--- src/rtl/ccm_pkg.sv ---
// ccm_pkg: register map, identity reset pattern and sign-magnitude helper for the colour-correction matrix.
package ccm_pkg;
    localparam logic [3:0] CCM_M00  = 4'd0;
    localparam logic [3:0] CCM_M01  = 4'd1;
    localparam logic [3:0] CCM_M02  = 4'd2;
    localparam logic [3:0] CCM_M10  = 4'd3;
    localparam logic [3:0] CCM_M11  = 4'd4;
    localparam logic [3:0] CCM_M12  = 4'd5;
    localparam logic [3:0] CCM_M20  = 4'd6;
    localparam logic [3:0] CCM_M21  = 4'd7;
    localparam logic [3:0] CCM_M22  = 4'd8;
    localparam logic [3:0] CCM_OFFR = 4'd9;
    localparam logic [3:0] CCM_OFFG = 4'd10;
    localparam logic [3:0] CCM_OFFB = 4'd11;

    // Coefficient indices that reset to 1.0; all others and the offsets reset to 0.
    localparam logic [8:0] CCM_IDENT_DIAG = 9'b100_010_001;

    // A zero magnitude negates to zero, so a signed zero needs no special case.
    function automatic logic [63:0] ccm_sm2tc(input logic sgn, input logic [63:0] mag);
        return sgn ? -mag : mag;
    endfunction
endpackage

--- src/rtl/ccm_row_mac.sv ---
// ccm_row_mac: one output channel of the colour matrix -- multiply, sign, sum, round, offset, clamp.
module ccm_row_mac
    import ccm_pkg::*;
#(
    parameter int DSIZE = 8,
    parameter int MSIZE = 9,
    parameter int FSIZE = 6
) (
    input  logic                        clock,
    input  logic                        rst,
    input  logic                        en,
    input  logic [2:0][DSIZE-1:0]       x_i,
    input  logic [2:0][MSIZE-1:0]       m_i,
    input  logic [DSIZE:0]              off_i,
    output logic [DSIZE-1:0]            y_o,
    output logic                        sat_o
);
    localparam int PW = DSIZE + MSIZE - 1;
    localparam int TW = PW + 1;
    localparam int SW = TW + 2;
    localparam int ZW = SW + 1;
    localparam logic signed [ZW-1:0] HALF = ZW'(1 << (FSIZE - 1));
    localparam logic signed [ZW-1:0] MAXV = ZW'((1 << DSIZE) - 1);

    logic [2:0][PW-1:0]     p_q;
    logic [2:0]             s_q;
    logic [2:0][TW-1:0]     t_q, t_d;
    logic signed [SW-1:0]   sum_q, sum_d;
    logic [DSIZE:0]         off1_q, off2_q, off3_q;
    logic signed [ZW-1:0]   r_d, y_d, z_d;
    logic [DSIZE-1:0]       q_d;
    logic                   sat_d;

    always_comb begin
        for (int c = 0; c < 3; c++) t_d[c] = TW'(ccm_sm2tc(s_q[c], 64'(p_q[c])));
        sum_d = SW'($signed(t_q[0])) + SW'($signed(t_q[1])) + SW'($signed(t_q[2]));
        r_d   = ZW'(sum_q) + HALF;
        y_d   = r_d >>> FSIZE;
        z_d   = y_d + ZW'($signed(off3_q));
        sat_d = z_d[ZW-1] || (z_d > MAXV);
        q_d   = z_d[ZW-1] ? '0 : (z_d > MAXV) ? '1 : z_d[DSIZE-1:0];
    end

    always_ff @(posedge clock) begin
        if (en) begin
            for (int c = 0; c < 3; c++) begin
                p_q[c] <= PW'(m_i[c][MSIZE-2:0]) * PW'(x_i[c]);
                s_q[c] <= m_i[c][MSIZE-1];
            end
            t_q    <= t_d;
            sum_q  <= sum_d;
            off1_q <= off_i;
            off2_q <= off1_q;
            off3_q <= off2_q;
        end
    end

    always_ff @(posedge clock) begin
        if (rst) begin
            y_o   <= '0;
            sat_o <= 1'b0;
        end else if (en) begin
            y_o   <= q_d;
            sat_o <= sat_d;
        end
    end
endmodule

--- src/rtl/ccm_matrix_pipe.sv ---
// ccm_matrix_pipe: streaming 3x3 colour-correction matrix with offsets, shadow/active config and
// valid/ready flow control; the whole pipeline stalls together when the output is blocked.
module ccm_matrix_pipe
    import ccm_pkg::*;
#(
    parameter int DSIZE = 8,
    parameter int MSIZE = 9,
    parameter int FSIZE = 6,
    parameter int CFGW  = 16
) (
    input  logic             clock,
    input  logic             rst,
    input  logic             i_valid,
    output logic             i_ready,
    input  logic [DSIZE-1:0] iR,
    input  logic [DSIZE-1:0] iG,
    input  logic [DSIZE-1:0] iB,
    output logic             o_valid,
    input  logic             o_ready,
    output logic [DSIZE-1:0] Ro,
    output logic [DSIZE-1:0] Go,
    output logic [DSIZE-1:0] Bo,
    output logic [2:0]       o_sat,
    input  logic             cfg_we,
    input  logic [3:0]       cfg_addr,
    input  logic [CFGW-1:0]  cfg_data,
    input  logic             cfg_commit
);
    localparam logic [MSIZE-1:0] ONE = MSIZE'(1 << FSIZE);

    logic [8:0][MSIZE-1:0]  msh_q, mact_q;
    logic [2:0][DSIZE:0]    osh_q, oact_q;
    logic [3:0]             v_q;
    logic                   en;
    logic [1:0]             oidx;
    logic [2:0][DSIZE-1:0]  x, y;
    logic [2:0]             sat;
    logic                   cfg_unused;

    assign en         = ~v_q[3] | o_ready;
    assign i_ready    = en;
    assign o_valid    = v_q[3];
    assign oidx       = cfg_addr[1:0] - 2'd1;
    assign x          = {iB, iG, iR};
    assign {Bo, Go, Ro} = y;
    assign o_sat      = sat;
    assign cfg_unused = ^cfg_data;

    // Commit copies the shadow as it was before any same-cycle write lands.
    always_ff @(posedge clock) begin
        if (rst) begin
            for (int i = 0; i < 9; i++) begin
                msh_q[i]  <= CCM_IDENT_DIAG[i] ? ONE : '0;
                mact_q[i] <= CCM_IDENT_DIAG[i] ? ONE : '0;
            end
            osh_q  <= '0;
            oact_q <= '0;
            v_q    <= '0;
        end else begin
            if (cfg_commit) begin
                mact_q <= msh_q;
                oact_q <= osh_q;
            end
            if (cfg_we && cfg_addr <= CCM_M22) msh_q[cfg_addr] <= cfg_data[MSIZE-1:0];
            else if (cfg_we && cfg_addr >= CCM_OFFR && cfg_addr <= CCM_OFFB) osh_q[oidx] <= cfg_data[DSIZE:0];
            if (en) v_q <= {v_q[2:0], i_valid};
        end
    end

    for (genvar r = 0; r < 3; r++) begin : g_row
        ccm_row_mac #(
            .DSIZE(DSIZE),
            .MSIZE(MSIZE),
            .FSIZE(FSIZE)
        ) u_mac (
            .clock(clock),
            .rst  (rst),
            .en   (en),
            .x_i  (x),
            .m_i  (mact_q[3*r +: 3]),
            .off_i(oact_q[r]),
            .y_o  (y[r]),
            .sat_o(sat[r])
        );
    end
endmodule

--- config.mk ---
export PLATFORM = ihp-sg13g2
export DESIGN_NAME = ccm_matrix_pipe
export DESIGN_NICKNAME = d
export VERILOG_FILES = /design/src/rtl/ccm_pkg.sv /design/src/rtl/ccm_row_mac.sv /design/src/rtl/ccm_matrix_pipe.sv
export SDC_FILE = /design/constraint.sdc
export NUM_CORES = 2
export LEC_CHECK = 0
export BUFFER_PORTS_ARGS = -buffer_cell sg13g2_buf_1
export CORE_ASPECT_RATIO = 0.9
export CORE_MARGIN = 20
export CORE_UTILIZATION = 25
export DETAILED_ROUTE_END_ITERATION = 10
export PLACE_DENSITY = 0.44
export SKIP_CTS_REPAIR_TIMING = 1
export SLEW_MARGIN = 0
export SYNTH_ARGS = -nofsm -noshare
export SYNTH_HDL_FRONTEND = slang
export SYNTH_SLANG_ARGS = --single-unit
--- constraint.sdc ---
create_clock -name clock -period 2.64 [get_ports clock]
set_input_delay 0.132 -clock clock [delete_from_list [all_inputs] [get_ports clock]]
set_output_delay 0.132 -clock clock [all_outputs]
set_load 0.01 [all_outputs]
==> qor.yml <==
cells_and_area:
  drive_above_1_share: 0.07384
  area_growth_pct: 20.29
  diodes: 0
  num-fill-cells: 29220
  nNetsFinal: 10530
  stdcell_count: 10500
synth:
  synth_top_area_frac: 0.3089
  synth_area_um2: 107200
  synth-seq-cells: 676
  synth.area.top_cells: "dfrbpq_1 (31%), xnor2_1 (12%), nand2_1 (10%)"
  synth_area_leader_cell: "dfrbpq_1"
  ys_seq_area_frac: 0.3089
  yosys_warnings: 1
  syn-mean-instance-area_um2: 12.84
  synthCells: 8351
  yosysUniqueCellTypes: 39
floorplanning:
  core_area_um2: 425000
  initial_core_util: 0.2522
  die_w_um: 730.2
  ioPinCount: 79
  dieArea_um2: 482800
  tap_cells: 0
  row_count: 163
  die_height_um: 661.2
timing:
  post-route-period-util: 1.162
  skew_ps: 18.40
  rsz0062_at_grt: "true"
  fin_ws_ps: -429.0
  max_freq_ghz: 0.3258
  finalWorstPathRequiredPeriod_ps: 3069
  max_slew_margin: 0.7383
  setup_viol: 55
  finalHoldViolations: 0
  fin_tns_setup_ps: -9814
  tightestPinTransition_ps: 656.1
  maxSlewViolCount: 0
  drv_fanout: 1
grt:
  overflow: 0
  grt_pass1_vias: 57140
  grt_max_degree: 17
  grt_pass1_wl_um: 392200
  antenna_found_initial: 2
  grtUsageTotal: 0.06818
drt:
  ant_nets: 0
  wl_metal4_um: 5807
  drcViolationCount: 0
  drtIter0Drc: 2248
  viasPerCell: 5.429
  vias: 56970
  metal3_length_um: 125300
  top_layer: "Metal5"
  drtPass1Iterations: 5
  wl_per_cell_um: 25.06
  drt-total-wl_um: 263000
  wl_metal2_um: 131800
placement:
  hpwl_um: 218600
  place_ws_ps: -492.2
  place_congestion: 0.4644
  dp_cells: 10180
  io_buffers: 71
cts:
  cts_tree: "done"
  ctsRootBufferMaster: "buf_16"
  cts_sinks: 676
  clk_latency_ps: 380
  numCtsBuffers: 102
  htreeDepth: 4
  cts_max_path_buffers: 3
  clk_pin_slew_worst_paths_ps: 30
setup_path:
  worstPathRequired_ps: 2850
  cp-start-kind: "register"
  reg2reg_slack_ps: -430
  crit_fanout: 4
  path_class: "register to register"
  cp.arrival_ps: 3280
  endpoint_kind: "register"
  reg2reg_depth: 19
run_status:
  status: "finished, violations left"
  violations: "max-fanout violations, negative setup slack"
min_path:
  min_path_type: "input pin to register"
  min_path_cells: 3
flow_run:
  maxCapViolations: 0
power:
  pwr_density_cell_nw_per_um2: 203.1
  ir_drop_v: 0.006022
  p_leak_nw: 18970
-- where the power goes --
part	switching [mW]	internal, mW
combinational	1.28	0.876
clock	3.36	6.21
sequential	0.215	14.2
-- placed cells by master (no fill, tap or decap), types with 139 or more instances in the layout --
cell type | synthesis | routed
buf_1 | 799 | 2049
nand2_1 | 1477 | 1415
xnor2_1 | 860 | 860
o21ai_1 | 828 | 828
tiehi | 1 | 676
dfrbpq_1 | 676 | 618
a21oi_1 | 680 | 598
nor2_1 | 494 | 460
xor2_1 | 304 | 304
nand2b_1 | 269 | 268
buf_2 | 160 | 234
and2_1 | 203 | 199
nor2b_1 | 205 | 196
inv_1 | 198 | 196
or2_1 | 196 | 196
mux2_1 | 139 | 139
-- final cells by class --
| class | count | area, µm² | area share |
|---|---|---|---|
| clock buffer | 113 | 5126 | 0.03975 |
| clock inverter | 2 | 14.52 | 0.0001126 |
| inverter | 198 | 1081 | 0.008386 |
| multi-input combinational | 6424 | 65030 | 0.5043 |
| sequential | 676 | 33220 | 0.2576 |
| tie | 676 | 4906 | 0.03805 |
| timing repair buffer | 2406 | 19570 | 0.1518 |
-- layer usage --
metal   track usage  vias to the layer above
Metal2       0.1533                    25010
Metal3       0.1211                      861
Metal1            -                    31100
Metal4    0.0009709                        6
Metal5            0                        -
-- worst paths after layout --
kind	start	to
worst max-delay path	g_row[1].u_mac.t_q[0]	g_row[1].u_mac.sum_q[18]
worst min-delay path	i_valid	v_q[0]
worst max register to register	g_row[1].u_mac.t_q[0]	g_row[1].u_mac.sum_q[18]
worst min register to register	g_row[0].u_mac.off2_q[8]	g_row[0].u_mac.off3_q[8]
-- per-stage QoR --
stage	cell area [µm²]	power (mW)	hold slack [ps]	util
after floorplan	112500	15.89	242.4	-
after global placement	120800	16.62	274.1	0.2842
final	128900	26.19	130.9	0.3034
after global routing	128900	27.06	47.35	0.3034
after detailed placement	120800	16.65	276.0	0.2842
after CTS	125900	26.28	-94.67	0.2963
-- state kept, by name (all words and copies together) (netlist names) --
signal              cells
g_row.u_mac.t_q       153
g_row.u_mac.p_q       144
mact_q                 81
msh_q                  81
g_row.u_mac.sum_q      42
g_row.u_mac.off1_q     27
g_row.u_mac.off2_q     27
g_row.u_mac.off3_q     27
oact_q                 27
osh_q                  27
g_row.u_mac.y_o        24
g_row.u_mac.s_q         9
v_q                     4
g_row.u_mac.sat_o       3
-- critical path, cell delays in order, from the launching register on --
cell      delay, ps
dfrbpq_2        190
o21ai_1         120
a21oi_1         100
a21o_1          150
buf_1            80
or2_1           100
a21o_1          130
a22oi_1         180
a21o_1          170
nand4_1         180
buf_2           140
a21oi_1          70
or4_1           160
nor2_2           60
o21ai_1         180
nand3_1         220
a221oi_1        300
buf_2           160
o21ai_1          50
a221oi_1        150
-- cell usage after synthesis --
cell / instances
buf_2: 160
nor2_2: 4
or4_1: 5
nand2b_1: 269
buf_8: 31
inv_1: 198
buf_16: 4
a21oi_1: 680
and3_2: 1
mux2_1: 139
a221oi_1: 82
and4_1: 4
dlygate4sd2_1: 1
nand2_2: 9
nand3b_1: 31
nor2b_2: 2
or3_1: 18
xor2_1: 304
nand2_1: 1477
nor3_1: 133
xnor2_1: 860
nor4_1: 19
and3_1: 24
buf_4: 57
nor2_1: 494
nor3_2: 3
and2_1: 203
a21o_1: 137
o21ai_1: 828
nor4_2: 1
dfrbpq_1: 676
tiehi: 1
or2_1: 196
a21oi_2: 6
nand4_1: 44
a22oi_1: 119
buf_1: 799
nor2b_1: 205
nand3_1: 127
-- logic make-up (layout without fill, tap and decap cells) --
family	Yosys count	after routing	synth area share
flip-flops	676	676	0.3089
XOR/XNOR	1164	1164	0.1576
AND/OR/NAND/NOR	3269	3269	0.2479
multiplexers	139	139	0.02353
other	1	676	0.00006771
buffers and inverters	1250	2719	0.09406
AO/OA/AOI/OAI	1852	1852	0.1678
Note: power is estimated with default switching activity, not from simulation.
